===== src/rtl/alu_result_pkg.sv =====
// rtl/alu_result_pkg.sv - shared constants and types for the ALU result stage
package alu_result_pkg;

    localparam int DATA_W = 16;
    localparam int REG_W  = 3;

    localparam logic [2:0] COND_AL = 3'b000;
    localparam logic [2:0] COND_EQ = 3'b001;
    localparam logic [2:0] COND_NE = 3'b010;
    localparam logic [2:0] COND_LT = 3'b011;
    localparam logic [2:0] COND_LE = 3'b100;

    localparam int ST_Z = 0;
    localparam int ST_N = 1;
    localparam int ST_V = 2;

    typedef struct packed {
        logic [DATA_W-1:0] c;
        logic [REG_W-1:0]  rd;
        logic              wb_en;
    } entry_t;

    typedef enum logic [1:0] {
        BUF_EMPTY = 2'd0,
        BUF_ONE   = 2'd1,
        BUF_FULL  = 2'd2
    } buf_state_e;

endpackage


===== src/rtl/alu_result_stage_if.sv =====
// rtl/alu_result_stage_if.sv - ALU-side, writeback-side and branch signals of the result stage
interface alu_result_stage_if #(
    parameter int W  = 16,
    parameter int RW = 3
);
    logic          in_valid;
    logic          in_ready;
    logic [W-1:0]  alu_out;
    logic          alu_z;
    logic          alu_n;
    logic          alu_ovf;
    logic          load_status;
    logic [RW-1:0] rd_in;
    logic          wb_en_in;
    logic          out_valid;
    logic          out_ready;
    logic [W-1:0]  C;
    logic [RW-1:0] rd_out;
    logic          wb_en_out;
    logic [2:0]    status;
    logic [2:0]    cond;
    logic          br_taken;

    modport slave (
        input  in_valid, alu_out, alu_z, alu_n, alu_ovf, load_status, rd_in, wb_en_in,
        input  out_ready, cond,
        output in_ready, out_valid, C, rd_out, wb_en_out, status, br_taken
    );

    modport master (
        output in_valid, alu_out, alu_z, alu_n, alu_ovf, load_status, rd_in, wb_en_in,
        output out_ready, cond,
        input  in_ready, out_valid, C, rd_out, wb_en_out, status, br_taken
    );
endinterface


===== src/rtl/result_skid_buf.sv =====
// rtl/result_skid_buf.sv - generic two-entry valid/ready elastic buffer
module result_skid_buf
    import alu_result_pkg::*;
#(
    parameter int DW = 20
) (
    input  logic          clk,
    input  logic          reset,
    input  logic          in_valid_i,
    output logic          in_ready_o,
    input  logic [DW-1:0] in_data_i,
    output logic          out_valid_o,
    input  logic          out_ready_i,
    output logic [DW-1:0] out_data_o
);

    buf_state_e    state_q, state_d;
    logic [DW-1:0] head_q, head_d;
    logic [DW-1:0] tail_q, tail_d;
    logic          in_ready_q, in_ready_d;
    logic          push, pop;

    assign push        = in_valid_i && in_ready_q;
    assign pop         = (state_q != BUF_EMPTY) && out_ready_i;
    assign in_ready_o  = in_ready_q;
    assign out_valid_o = (state_q != BUF_EMPTY);
    assign out_data_o  = head_q;

    always_comb begin
        state_d = state_q;
        head_d  = head_q;
        tail_d  = tail_q;
        case (state_q)
            BUF_EMPTY: begin
                if (push) begin
                    head_d  = in_data_i;
                    state_d = BUF_ONE;
                end
            end
            BUF_ONE: begin
                if (push && pop) begin
                    head_d = in_data_i;
                end else if (push) begin
                    tail_d  = in_data_i;
                    state_d = BUF_FULL;
                end else if (pop) begin
                    state_d = BUF_EMPTY;
                end
            end
            BUF_FULL: begin
                if (pop) begin
                    head_d  = tail_q;
                    state_d = BUF_ONE;
                end
            end
            default: state_d = BUF_EMPTY;
        endcase
        // Registered ready looks ahead at the next state, so it never depends on out_ready_i combinationally.
        in_ready_d = (state_d != BUF_FULL);
    end

    always_ff @(posedge clk) begin
        if (reset) begin
            state_q    <= BUF_EMPTY;
            head_q     <= '0;
            tail_q     <= '0;
            in_ready_q <= 1'b1;
        end else begin
            state_q    <= state_d;
            head_q     <= head_d;
            tail_q     <= tail_d;
            in_ready_q <= in_ready_d;
        end
    end

endmodule


===== src/rtl/alu_result_stage.sv =====
// rtl/alu_result_stage.sv - writeback buffer, status register and branch evaluation; V flag enabled by ALU_RESULT_OVF_EN
module alu_result_stage
    import alu_result_pkg::*;
#(
    parameter int W  = DATA_W,
    parameter int RW = REG_W
) (
    input logic                clk,
    input logic                reset,
    alu_result_stage_if.slave  bus
);

    localparam int EW = W + RW + 1;

    logic [EW-1:0] push_data;
    logic [EW-1:0] head_data;
    logic          buf_in_ready;
    logic          buf_out_valid;
    logic          accept;
    logic [2:0]    status_q, status_d;
    logic [2:0]    new_flags;
    logic          br;

    assign push_data = {bus.alu_out, bus.rd_in, bus.wb_en_in};
    assign accept    = bus.in_valid && buf_in_ready;

    result_skid_buf #(.DW(EW)) u_buf (
        .clk         (clk),
        .reset       (reset),
        .in_valid_i  (bus.in_valid),
        .in_ready_o  (buf_in_ready),
        .in_data_i   (push_data),
        .out_valid_o (buf_out_valid),
        .out_ready_i (bus.out_ready),
        .out_data_o  (head_data)
    );

    assign bus.in_ready  = buf_in_ready;
    assign bus.out_valid = buf_out_valid;
    assign bus.C         = head_data[EW-1 -: W];
    assign bus.rd_out    = head_data[RW:1];
    assign bus.wb_en_out = head_data[0];

`ifdef ALU_RESULT_OVF_EN
    assign new_flags = {bus.alu_ovf, bus.alu_n, bus.alu_z};
`else
    assign new_flags = {1'b0, bus.alu_n, bus.alu_z};
`endif

    // Status follows acceptance order, independent of when the entry is written back.
    always_comb begin
        status_d = status_q;
        if (accept && bus.load_status) begin
            status_d = new_flags;
        end
    end

    always_ff @(posedge clk) begin
        if (reset) begin
            status_q <= '0;
        end else begin
            status_q <= status_d;
        end
    end

    assign bus.status = status_q;

    // With V held at 0, LT and LE naturally reduce to N and N|Z.
    always_comb begin
        br = 1'b0;
        case (bus.cond)
            COND_AL: br = 1'b1;
            COND_EQ: br = status_q[ST_Z];
            COND_NE: br = !status_q[ST_Z];
            COND_LT: br = status_q[ST_N] ^ status_q[ST_V];
            COND_LE: br = (status_q[ST_N] ^ status_q[ST_V]) | status_q[ST_Z];
            default: br = 1'b0;
        endcase
    end

    assign bus.br_taken = br;

endmodule


===== src/flat_wrapper.sv =====
// flat-port wrapper written by rule: the top's interface ports become plain ports
module alu_result_stage_flat import alu_result_pkg::*;
#(
    parameter int W  = DATA_W,
    parameter int RW = REG_W
)
  (clk, reset, bus_in_valid, bus_alu_out, bus_alu_z, bus_alu_n, bus_alu_ovf, bus_load_status, bus_rd_in, bus_wb_en_in, bus_out_ready, bus_cond, bus_in_ready, bus_out_valid, bus_C, bus_rd_out, bus_wb_en_out, bus_status, bus_br_taken);
  alu_result_stage_if #(.W(W), .RW(RW)) bus_i ();
  input logic clk;
  input logic reset;
  input wire logic [$bits(bus_i.in_valid)-1:0] bus_in_valid;
  input wire logic [$bits(bus_i.alu_out)-1:0] bus_alu_out;
  input wire logic [$bits(bus_i.alu_z)-1:0] bus_alu_z;
  input wire logic [$bits(bus_i.alu_n)-1:0] bus_alu_n;
  input wire logic [$bits(bus_i.alu_ovf)-1:0] bus_alu_ovf;
  input wire logic [$bits(bus_i.load_status)-1:0] bus_load_status;
  input wire logic [$bits(bus_i.rd_in)-1:0] bus_rd_in;
  input wire logic [$bits(bus_i.wb_en_in)-1:0] bus_wb_en_in;
  input wire logic [$bits(bus_i.out_ready)-1:0] bus_out_ready;
  input wire logic [$bits(bus_i.cond)-1:0] bus_cond;
  output wire logic [$bits(bus_i.in_ready)-1:0] bus_in_ready;
  output wire logic [$bits(bus_i.out_valid)-1:0] bus_out_valid;
  output wire logic [$bits(bus_i.C)-1:0] bus_C;
  output wire logic [$bits(bus_i.rd_out)-1:0] bus_rd_out;
  output wire logic [$bits(bus_i.wb_en_out)-1:0] bus_wb_en_out;
  output wire logic [$bits(bus_i.status)-1:0] bus_status;
  output wire logic [$bits(bus_i.br_taken)-1:0] bus_br_taken;
  assign bus_i.in_valid = bus_in_valid;
  assign bus_i.alu_out = bus_alu_out;
  assign bus_i.alu_z = bus_alu_z;
  assign bus_i.alu_n = bus_alu_n;
  assign bus_i.alu_ovf = bus_alu_ovf;
  assign bus_i.load_status = bus_load_status;
  assign bus_i.rd_in = bus_rd_in;
  assign bus_i.wb_en_in = bus_wb_en_in;
  assign bus_i.out_ready = bus_out_ready;
  assign bus_i.cond = bus_cond;
  assign bus_in_ready = bus_i.in_ready;
  assign bus_out_valid = bus_i.out_valid;
  assign bus_C = bus_i.C;
  assign bus_rd_out = bus_i.rd_out;
  assign bus_wb_en_out = bus_i.wb_en_out;
  assign bus_status = bus_i.status;
  assign bus_br_taken = bus_i.br_taken;
  alu_result_stage #(.W(W), .RW(RW)) u_core (.clk(clk), .reset(reset), .bus(bus_i));
endmodule

===== config.mk =====
export PLATFORM = ihp-sg13g2
export DESIGN_NAME = alu_result_stage_flat
export DESIGN_NICKNAME = d
export VERILOG_FILES = /design/src/rtl/alu_result_pkg.sv /design/src/rtl/alu_result_stage_if.sv /design/src/rtl/result_skid_buf.sv /design/src/rtl/alu_result_stage.sv /design/src/flat_wrapper.sv
export SDC_FILE = /design/constraint.sdc
export NUM_CORES = 1
export LEC_CHECK = 0
export BUFFER_PORTS_ARGS = -buffer_cell sg13g2_buf_2
export CAP_MARGIN = 20
export CORE_MARGIN = 24
export CORE_UTILIZATION = 59
export DETAILED_ROUTE_END_ITERATION = 16
export PLACE_DENSITY = 0.84
export SLEW_MARGIN = 10
export SYNTH_ARGS = -nofsm -noshare
export SYNTH_HDL_FRONTEND = slang
export SYNTH_SLANG_ARGS = --single-unit

===== constraint.sdc =====
create_clock -name clk -period 1.76 [get_ports clk]
set_input_delay 0 -clock clk [delete_from_list [all_inputs] [get_ports clk]]
set_output_delay 0 -clock clk [all_outputs]
set_load 0.005 [all_outputs]

==> results of run 1 <==
flip-flops by register name, indices dropped and copies added, names as in the netlist:
signal,cells
u_core.u_buf.tail_q,20
u_core.u_buf.out_data_o,20
u_core.u_buf.state_q,2
u_core.u_buf.in_ready_o,1
u_core.bus.status,2
worst reg2reg max path, stage by stage, from the launching register on:
cell and delay [ns]:
dfrbpq_1 0.20, nand2_1 0.14, nor3_1 0.24, buf_1 0.18, buf_1 0.18, nand2_1 0.11
a21oi_1 0.09
cell type report:
cell class / count / area share (%)
clock buffer: 9 / 2.38
clock inverter: 3 / 0.297
inverter: 2 / 0.198
multi-input combinational: 190 / 32.8
sequential: 45 / 40.1
tie: 46 / 6.07
timing repair buffer: 97 / 18.1
cells by family (layout without fill, tap and decap cells):
family                 Yosys count  count (layout)  synth area share [%]
AO/OA/AOI/OAI                   46              46                  10.0
buffers and inverters           20             111                  4.40
flip-flops                      45              45                  52.4
multiplexers                    24              24                  10.3
other                            2              46                 0.345
AND/OR/NAND/NOR                120             120                  22.5
cell usage after synthesis:
cell,n,area [sq um]
a22oi_1,2,21.7
nand2b_2,1,14.5
buf_1,10,72.6
and2_1,1,9.07
nor2_1,3,21.8
tielo,1,7.26
a21oi_1,41,372
dfrbpq_1,45,2200
mux2_1,24,435
buf_2,6,54.4
nand2_1,83,602
tiehi,1,7.26
nor2b_1,23,209
nand2b_1,3,27.2
inv_1,2,10.9
nor3_1,3,27.2
or3_1,2,25.4
nor2b_2,1,12.7
o21ai_1,3,27.2
buf_8,2,47.2
path summary, 6_finish.rpt:
kind / from / to / cells after the start
worst min register to register: u_core.u_buf.tail_q[19] / u_core.u_buf.tail_q[19] / 2
worst max register to register: u_core.u_buf.in_ready_o / u_core.u_buf.tail_q[4] / 6
worst min-delay path: bus_alu_z / u_core.bus.status[0] / 3
worst max-delay path: u_core.u_buf.in_ready_o / u_core.u_buf.tail_q[4] / 6
layer usage:
| metal | share of wire, % | vias to the layer above | GRT usage (%) |
|---|---|---|---|
| Metal5 | 0 | - | 0 |
| Metal4 | 4.0 | 0 | 0 |
| Metal3 | 40 | 46 | 9.26 |
| Metal2 | 56 | 863 | 18.9 |
| Metal1 | - | 1099 | - |
timing repair:
action | 4_1_cts | 5_1_grt
hold buffers | 21 | 0
hold endpoints to repair | 21 | 0
setup endpoints to repair | 0 | 0
power breakdown:
group | total [mW] | internal (mW) | switching [mW]
clock | 0.409 | 0.193 | 0.216
combinational | 0.258 | 0.147 | 0.112
sequential | 1.47 | 1.45 | 0.0198
==> run summary, run 1 <==
status = complete, no violations
register area = 0.00220 sq mm
R2R setup slack = 0.49 ns
Design Power = 2.14 mW
# IOs = 57
routed wl Metal4 = 336 um
drc violations = 0
Post-DP HPWL = 6.28 mm
FILL cells = 283
Max IR drop VDD = 0.00230 V
clock latency on the worst-skew pair = 0.22 ns
Max FO, Critical Path = 6
DR vias = 2008
n_diodes = 0
crit end category = flip-flop
DRT antenna net count = 0
CTS buffer count = 9
Pwr Density = 389 mW/mm^2
clock root buffer = buf_4
Least-Margin Pin Slew = 0.259 ns
maximum number of pins on one net before global-route repair = 9
Final setup viols = 0
fin cells = 392
die width = 132 um
Syn Inst Count = 257
Total Wirelength = 8.40 mm
crit-path leading delay family = simple AND/OR/NAND/NOR gates
total negative slack = 0 ns
slowest library cell on the worst path = nor3_1
Worst slew margin = 89.7%
nets@finish = 422
grt total ovfl = 0
Initial Utilization = 63.1%
layout cell share with drive strength beyond 1 = 16.8%
final worst path period need = 1.27 ns
Critical Path Max Stage Delay = 0.24 ns
Max Slew Vio Count = 0
Metal3 WL = 3.32 mm
Buffers & Inverters on Critical Path = 2
Worst Setup Start Kind = flip-flop
area growth from synthesis to layout = 30.6%
clock tree sinks = 45
CTS tree = built
vias in the first global route = 2077
CP cell instances = nand2_1, nor3_1, buf_1, buf_1, nand2_1, a21oi_1
HP Class = input pin to flip-flop
leakage power = 105 nW
syn_area_per_cell = 16.4 sq um
CTS H-tree depth = 3
Yosys cell types = 20
gr usage total = 6.75%
Placed Area = 0.00501 sq mm
fmax = 790 MHz
period utilization = 71.9%
DRT Pass-1 Iters = 4
synth warn = 1
Final Skew = 0.00286 ns
WL Metal2 = 4.74 mm
Critical Path AT = 1.36 ns
max-fanout violation count = 0
first-pass GRT wire length = 13.2 mm
DIE AREA = 0.0175 sq mm
row cnt = 21
Post-Route Utilization = 82.4%
commonest non-fill, non-tap cells in the layout = nand2_1 (83), buf_2 (55), dfrbpq_1 (45), tiehi (45), a21oi_1 (41)
tapcell count = 0
I/O Buffers = 54
routability congestion estimate = 0.512
Die Ht = 132 um
Mapped Area = 0.00421 sq mm
Hold WS = 0.0385 ns
worst slack, placed = 0.550 ns
core box area = 0.00667 sq mm
cts repair resizes = 0
RSZ-0062 raised after global routing = false
sequential share of the synthesized area = 52.4%
dpl cells = 359
area of the multi-input gates = 0.00181 sq mm
antenna violations before repair = 0
Avg Vias per Cell = 5.12
max-cap violations = 0
Hold Violations, Final = 0
post-synthesis register bit count = 45
DR iter-0 viols = 133
Setup Buffers After CTS = 0
most common cell after layout, fill and taps aside = nand2_1
required time worst endpoint = 1.85 ns
Worst-path clk slew = 0.04 ns
critical path type = flip-flop to flip-flop
Wirelength per Cell = 21.4 um
clk buf depth = 2
Final WS setup = 0.494 ns
cell area after layout = 0.00550 sq mm
Note: power is estimated with default switching activity, not from simulation.
==> run 2: changes to the inputs <==
--- a/config.mk
+++ b/config.mk
@@ -5,12 +5,13 @@
 export SDC_FILE = /design/constraint.sdc
 export NUM_CORES = 1
 export LEC_CHECK = 0
+export ABC_AREA = 1
 export BUFFER_PORTS_ARGS = -buffer_cell sg13g2_buf_2
 export CAP_MARGIN = 20
 export CORE_MARGIN = 24
-export CORE_UTILIZATION = 59
+export CORE_UTILIZATION = 55
 export DETAILED_ROUTE_END_ITERATION = 16
-export PLACE_DENSITY = 0.84
+export PLACE_DENSITY = 0.78
 export SLEW_MARGIN = 10
 export SYNTH_ARGS = -nofsm -noshare
 export SYNTH_HDL_FRONTEND = slang
==> constraint.sdc (replaced) <==
create_clock -name clk -period 1.2 [get_ports clk]
set_input_delay 0 -clock clk [delete_from_list [all_inputs] [get_ports clk]]
set_output_delay 0 -clock clk [all_outputs]
set_load 0.005 [all_outputs]
==> run 2 against run 1 <==
- cell area is 5.5% higher
- register-to-register slack worse by 0.35 ns
- synthesized area is 8.6% higher
- wire length is 3.5% higher
- critical path type unchanged
- critical endpoint is now u_core.u_buf.tail_q[8]
- largest power group unchanged
- highest routed layer is now Metal5
==> run summary, run 2 <==
max-cap violations = 0 (unchanged)
Yosys cell types = 22 (was 20)
slowest library cell on the worst path = dfrbpq_1 (was nor3_1)
CP cell instances = inv_2, nor2b_2, nand2_2, inv_2, buf_2, nor2_1, nor3_2 (was nand2_1, nor3_1, buf_1, buf_1, nand2_1, a21oi_1)
Post-synth top flop = dfrbpq_1 (unchanged)
top cell type by total area after synthesis = dfrbpq_1 (unchanged)
DR iter-0 viols = 106 (was 133)
sequential share of the synthesized area = 48.2% (was 52.4%)
most used cell, CP = inv_2
Mapped Area = 0.00457 sq mm (was 0.00421 sq mm)
Avg Vias per Cell = 4.85 (was 5.12)
worst slack, placed = 0.159 ns (was 0.550 ns)
Hold Violations, Final = 0 (unchanged)
FILL cells = 374 (was 283)
I/O Buffers = 54 (unchanged)
Synth top cells by count = nor2_1 (52), nor2b_1 (50), dfrbpq_1 (45) (was nand2_1 (83), dfrbpq_1 (45), a21oi_1 (41))
leakage power = 165 nW (was 105 nW)
area growth from synthesis to layout = 26.8% (was 30.6%)
CTS buffer count = 9 (unchanged)
Buffers & Inverters on Critical Path = 3 (was 2)
antenna violations before repair = 0 (unchanged)
Die Ht = 139 um (was 132 um)
clk buf depth = 2 (unchanged)
Setup Buffers After CTS = 0 (unchanged)
Final setup viols = 0 (unchanged)
crit end category = flip-flop (unchanged)
vias in the first global route = 2225 (was 2077)
synth warn = 1 (unchanged)
Critical Path Max Stage Delay = 0.21 ns (was 0.24 ns)
drc violations = 0 (unchanged)
Total Wirelength = 8.70 mm (was 8.40 mm)
syn_area_per_cell = 15.0 sq um (was 16.4 sq um)
period utilization = 88.1% (was 71.9%)
CTS tree = built (unchanged)
max-fanout violation count = 0 (unchanged)
Max FO, Critical Path = 8 (was 6)
Critical Path AT = 1.15 ns (was 1.36 ns)
critical path type = flip-flop to flip-flop (unchanged)
Post-DP HPWL = 6.86 mm (was 6.28 mm)
Least-Margin Pin Slew = 0.247 ns (was 0.259 ns)
clock root buffer = buf_4 (unchanged)
Post-Route Utilization = 73.5% (was 82.4%)
DRT Pass-1 Iters = 4 (unchanged)
Wirelength per Cell = 19.8 um (was 21.4 um)
total negative slack = 0 ns (unchanged)
Worst slew margin = 90.1% (was 89.7%)
nets@finish = 470 (was 422)
Initial Utilization = 58.0% (was 63.1%)
RSZ-0062 raised after global routing = false (unchanged)
Final WS setup = 0.143 ns (was 0.494 ns)
final worst path period need = 1.06 ns (was 1.27 ns)
HP Class = input pin to flip-flop (unchanged)
Max IR drop VDD = 0.00863 V (was 0.00230 V)
routability congestion estimate = 0.501 (was 0.512)
cell with the most instances after synthesis = nor2_1 (was nand2_1)
most common cell after layout, fill and taps aside = buf_2 (was nand2_1)
grt total ovfl = 0 (unchanged)
layout cell share with drive strength beyond 1 = 22.3% (was 16.8%)
maximum number of pins on one net before global-route repair = 9 (unchanged)
n_diodes = 0 (unchanged)
status = complete, no violations (unchanged)
post-synthesis register bit count = 45 (unchanged)
Syn Inst Count = 304 (was 257)
Worst Setup Start Kind = flip-flop (unchanged)
row cnt = 23 (was 21)
DR vias = 2136 (was 2008)
gr usage total = 6.27% (was 6.75%)
crit-path leading delay family = simple AND/OR/NAND/NOR gates (unchanged)
clock tree sinks = 45 (unchanged)
CTS H-tree depth = 3 (unchanged)
Worst-path clk slew = 0.05 ns (was 0.04 ns)
Area contributors post-synth = dfrbpq_1 (48%), nor2b_1 (9.9%), nor2_1 (8.3%), nor3_2 (7.1%), nand2_1 (6.5%) (was dfrbpq_1 (52%), nand2_1 (14%), mux2_1 (10%), a21oi_1 (8.8%), nor2b_1 (5.0%))
top cell type's share of synthesized area = 48.2% (was 52.4%)
Design Power = 3.18 mW (was 2.14 mW)
Final Skew = 0.00624 ns (was 0.00286 ns)
Pwr Density = 548 mW/mm^2 (was 389 mW/mm^2)
core box area = 0.00789 sq mm (was 0.00667 sq mm)
die width = 139 um (was 132 um)
Max Slew Vio Count = 0 (unchanged)
tapcell count = 0 (unchanged)
commonest non-fill, non-tap cells in the layout = buf_2 (56), nor2_1 (52), nor2b_1 (50) (was nand2_1 (83), buf_2 (55), dfrbpq_1 (45), tiehi (45), a21oi_1 (41))
DIE AREA = 0.0194 sq mm (was 0.0175 sq mm)
first-pass GRT wire length = 13.5 mm (was 13.2 mm)
# IOs = 57 (unchanged)
DRT antenna net count = 0 (unchanged)
clock latency on the worst-skew pair = 0.23 ns (was 0.22 ns)
fmax = 946 MHz (was 790 MHz)
required time worst endpoint = 1.30 ns (was 1.85 ns)
[run 2: kinds of logic (layout without fill, tap and decap cells)]
| family | Yosys count | count (layout) | share of synthesized area [%] |
|---|---|---|---|
| and+or+nand+nor | 193 | 193 | 38.9 |
| other | 2 | 46 | 0.317 |
| AOI/OAI and AO/OA | 21 | 21 | 4.21 |
| buffers and inverters | 43 | 135 | 8.37 |
| DFF | 45 | 45 | 48.2 |
[run 2: layout make-up]
class,instances,area [sq um],share of cell area [%]
multi-input combinational,214,1970,34.0
inverter,23,132,2.28
tie,46,334,5.76
sequential,45,2200,38.0
clock buffer,9,131,2.25
clock inverter,3,16.3,0.282
timing repair buffer,100,1010,17.4
[run 2: metal layers]
layer / routed length [um] / GRT usage [%] / vias to the layer above
Metal5: 40 / 0 / -
Metal4: 173 / 0 / 3
Metal3: 3680 / 9.41 / 29
Metal2: 4810 / 16.5 / 903
Metal1: - / - / 1201
[run 2: worst reg2reg max path, stage by stage, from the launching register on]
cell	delay (ns)
dfrbpq_1	0.21
inv_2	0.04
nor2b_2	0.12
nand2_2	0.14
inv_2	0.12
buf_2	0.15
nor2_1	0.06
nor3_2	0.07
[run 2: per-stage QoR]
stage          hold slack (ns)  std cells  area, sq um
3_3_place_gp             0.170        408         5320
6_report                0.0150        440         5800
4_1_cts                0.00273        440         5800
5_1_grt                0.00139        440         5800
2_1_floorplan           0.0988        348         4890
3_5_place_dp             0.172        408         5320
[run 2: worst paths after layout]
path / from / endpoint / slack (ns) / cells past startpoint
worst max-delay path: u_core.u_buf.state_q[1] / u_core.u_buf.tail_q[8] / 0.14 / 7
worst min-delay path: bus_alu_out[4] / u_core.u_buf.tail_q[8] / 0.02 / 3
worst min register to register: u_core.u_buf.tail_q[9] / u_core.u_buf.tail_q[9] / 0.33 / 2
worst max register to register: u_core.u_buf.state_q[1] / u_core.u_buf.tail_q[8] / 0.14 / 7
[run 2: where the power goes]
part / total, mW / internal [mW] / switching [mW]
clock: 0.617 / 0.283 / 0.334
combinational: 0.400 / 0.208 / 0.191
sequential: 2.16 / 2.13 / 0.0290
total: 3.18 / 2.62 / 0.554
[run 2: timing repair]
item                      in CTS  in global routing
hold buffers                  20                  0
hold endpoints to repair      20                  0
gates resized for setup        0                  0
==> run 3: changes to the inputs <==
--- a/config.mk
+++ b/config.mk
@@ -8,6 +8,7 @@
 export ABC_AREA = 1
 export BUFFER_PORTS_ARGS = -buffer_cell sg13g2_buf_2
 export CAP_MARGIN = 20
+export CORE_ASPECT_RATIO = 0.7
 export CORE_MARGIN = 24
 export CORE_UTILIZATION = 55
 export DETAILED_ROUTE_END_ITERATION = 16
==> run 3 against run 2 <==
- cell area increased by 0.44%
- maximum frequency is 3.8% lower
- setup slack lost 0.042 ns
- non-clock buffer count increased by 1
- critical path type unchanged
- clock skew hardly changed
==> run summary, run 3 (synthesis gave the netlist of run 2 again) <==
status = complete, no violations (unchanged)
Worst-path clk slew = 0.05 ns (about the same)
tapcell count = 0 (unchanged)
nets@finish = 471 (was 470)
most common cell after layout, fill and taps aside = buf_2 (unchanged)
clock tree sinks = 45 (unchanged)
DRT Pass-1 Iters = 4 (unchanged)
gr usage total = 6.54% (was 6.27%)
clock share of power = 19.3% (was 19.4%)
fin cells = 441 (was 440)
vias in the first global route = 2278 (was 2225)
clock root buffer = buf_4 (unchanged)
clk buf depth = 2 (unchanged)
Max FO, Critical Path = 8 (unchanged)
fmax = 910 MHz (was 946 MHz)
DR vias = 2189 (was 2136)
Net Switching = 0.558 mW (was 0.554 mW)
period utilization = 91.6% (was 88.1%)
Metal3 WL = 4.05 mm (was 3.68 mm)
Cell Int Power = 2.63 mW (was 2.62 mW)
FILL cells = 387 (was 374)
Post-DP HPWL = 6.91 mm (was 6.86 mm)
RSZ-0062 raised after global routing = false (unchanged)
Wirelength per Cell = 20.9 um (was 19.8 um)
drc violations = 0 (unchanged)
Hold Violations, Final = 0 (unchanged)
Setup crit end = u_core.u_buf.out_data_o[18] (was u_core.u_buf.tail_q[8])
layout cell share with drive strength beyond 1 = 22.2% (was 22.3%)
die width = 157 um (was 139 um)
Design Power = 3.18 mW (about the same)
Pwr Density = 547 mW/mm^2 (was 548 mW/mm^2)
Worst R2R End = u_core.u_buf.out_data_o[18] (was u_core.u_buf.tail_q[8])
Flop pwr share = 67.9% (was 68.0%)
antenna violations before repair = 0 (unchanged)
Worst Setup Start Kind = flip-flop (unchanged)
max-cap violations = 0 (unchanged)
Critical Path AT = 1.20 ns (was 1.15 ns)
cell area after layout = 0.00582 sq mm (was 0.00580 sq mm)
row cnt = 19 (was 23)
grt total ovfl = 0 (unchanged)
logic gate share of total power = 12.8% (was 12.6%)
Worst slew margin = 90.6% (was 90.1%)
DRT antenna net count = 0 (unchanged)
total negative slack = 0 ns (unchanged)
WL Metal2 = 4.95 mm (was 4.81 mm)
core box area = 0.00783 sq mm (was 0.00789 sq mm)
Max IR drop VDD = 0.00948 V (was 0.00863 V)
CTS buffer count = 9 (unchanged)
DR iter-0 viols = 98 (was 106)
crit end category = flip-flop (unchanged)
Final setup viols = 0 (unchanged)
Avg Vias per Cell = 4.96 (was 4.85)
required time worst endpoint = 1.30 ns (about the same)
HP Class = input pin to flip-flop (unchanged)
Max Slew Vio Count = 0 (unchanged)
maximum number of pins on one net before global-route repair = 9 (unchanged)
Final Skew = 0.00623 ns (was 0.00624 ns)
R2R depth = 7 (unchanged)
DIE AREA = 0.0195 sq mm (was 0.0194 sq mm)
leakage power = 157 nW (was 165 nW)
commonest non-fill, non-tap cells in the layout = buf_2 (56), nor2_1 (52), nor2b_1 (50) (unchanged)
Least-Margin Pin Slew = 0.235 ns (was 0.247 ns)
CTS H-tree depth = 3 (unchanged)
Total Wirelength = 9.23 mm (was 8.70 mm)
n_diodes = 0 (unchanged)
Initial Utilization = 58.4% (was 58.0%)
CTS tree = built (unchanged)
final worst path period need = 1.10 ns (was 1.06 ns)
CP Launch Point = u_core.u_buf.state_q[1] (unchanged)
Critical R2R Launch = u_core.u_buf.state_q[1] (unchanged)
Post-Route Utilization = 74.4% (was 73.5%)
first-pass GRT wire length = 14.1 mm (was 13.5 mm)
routed wl Metal4 = 186 um (was 173 um)
I/O Buffers = 54 (unchanged)
Die Ht = 124 um (was 139 um)
critical path type = flip-flop to flip-flop (unchanged)
Placed Area = 0.00529 sq mm (was 0.00532 sq mm)
area growth from synthesis to layout = 27.3% (was 26.8%)
sw frac = 17.5% (was 17.4%)
routability congestion estimate = 0.466 (was 0.501)
dpl cells = 404 (was 408)
R2R setup slack = 0.10 ns (was 0.14 ns)
# IOs = 57 (unchanged)
clock latency on the worst-skew pair = 0.23 ns (about the same)
max-fanout violation count = 0 (unchanged)
==> run 3: cell count changes in the layout (fill, tap and decap cells not counted), sizes merged <==
cell	before	now
buf	89	88
dlygate4sd3	20	22
==> run 3: metrics by stage <==
step	setup WS, ns	hold WS [ns]
detailed placement	0.102	0.169
CTS	0.0868	0.00287
floorplan	0.433	0.0988
global route	0.00436	0.000740
global placement	0.144	0.169
finish	0.101	0.0132
==> run 3: worst min-delay path by stage <==
stage               cells after the start  slack [ns]                endpoint         start
finish                                  3        0.01  u_core.u_buf.tail_q[0]  bus_wb_en_in
global route                            3      0.0007  u_core.u_buf.tail_q[0]  bus_wb_en_in
detailed placement                      3        0.17    u_core.bus.status[0]     bus_alu_z
CTS                                     3       0.003  u_core.u_buf.tail_q[0]  bus_wb_en_in
global placement                        3        0.17    u_core.bus.status[0]     bus_alu_z
floorplan                               2         0.1    u_core.bus.status[0]     bus_alu_z
==> run 3: repair_timing <==
action                     in CTS  in global routing
hold buffers                   22                  0
setup endpoints to repair       0                  9
setup buffers                   0                  3
gates resized for setup         0                  1
hold endpoints to repair       22                  0
==> run 3: metal layers <==
metal / global-route usage, % / share of wire, % / up-vias
Metal5: 0 / 0.42 / -
Metal1: - / - / 1208
Metal2: 15.7 / 54 / 938
Metal4: 0 / 2.0 / 4
Metal3: 10.9 / 44 / 39
==> run 3: critical path: stages, from the launching register on <==
cell and delay, ns:
dfrbpq_1 0.23, nand2_2 0.13, inv_2 0.10, nand2_2 0.14
buf_1 0.17, nand3_1 0.07, nand2_1 0.05, nor2b_1 0.07
==> run 3: power by group through the flow <==
stage | clock network, mW | logic, mW | registers (mW)
2_1_floorplan | 0 | 0.238 | 2.18
5_1_grt | 0.692 | 0.456 | 2.17
6_report | 0.614 | 0.408 | 2.16
3_3_place_gp | 0 | 0.353 | 2.18
3_5_place_dp | 0 | 0.359 | 2.19
4_1_cts | 0.625 | 0.403 | 2.16
==> run 3: final cells by class <==
type / instances / area, sq um / area share [%]
Tie cell: 46 / 334 / 5.73
Multi-Input combinational cell: 214 / 1970 / 33.8
Timing Repair Buffer: 101 / 1030 / 17.8
Clock buffer: 9 / 131 / 2.24
Clock inverter: 3 / 16.3 / 0.280
Inverter: 23 / 132 / 2.27
Sequential cell: 45 / 2200 / 37.9
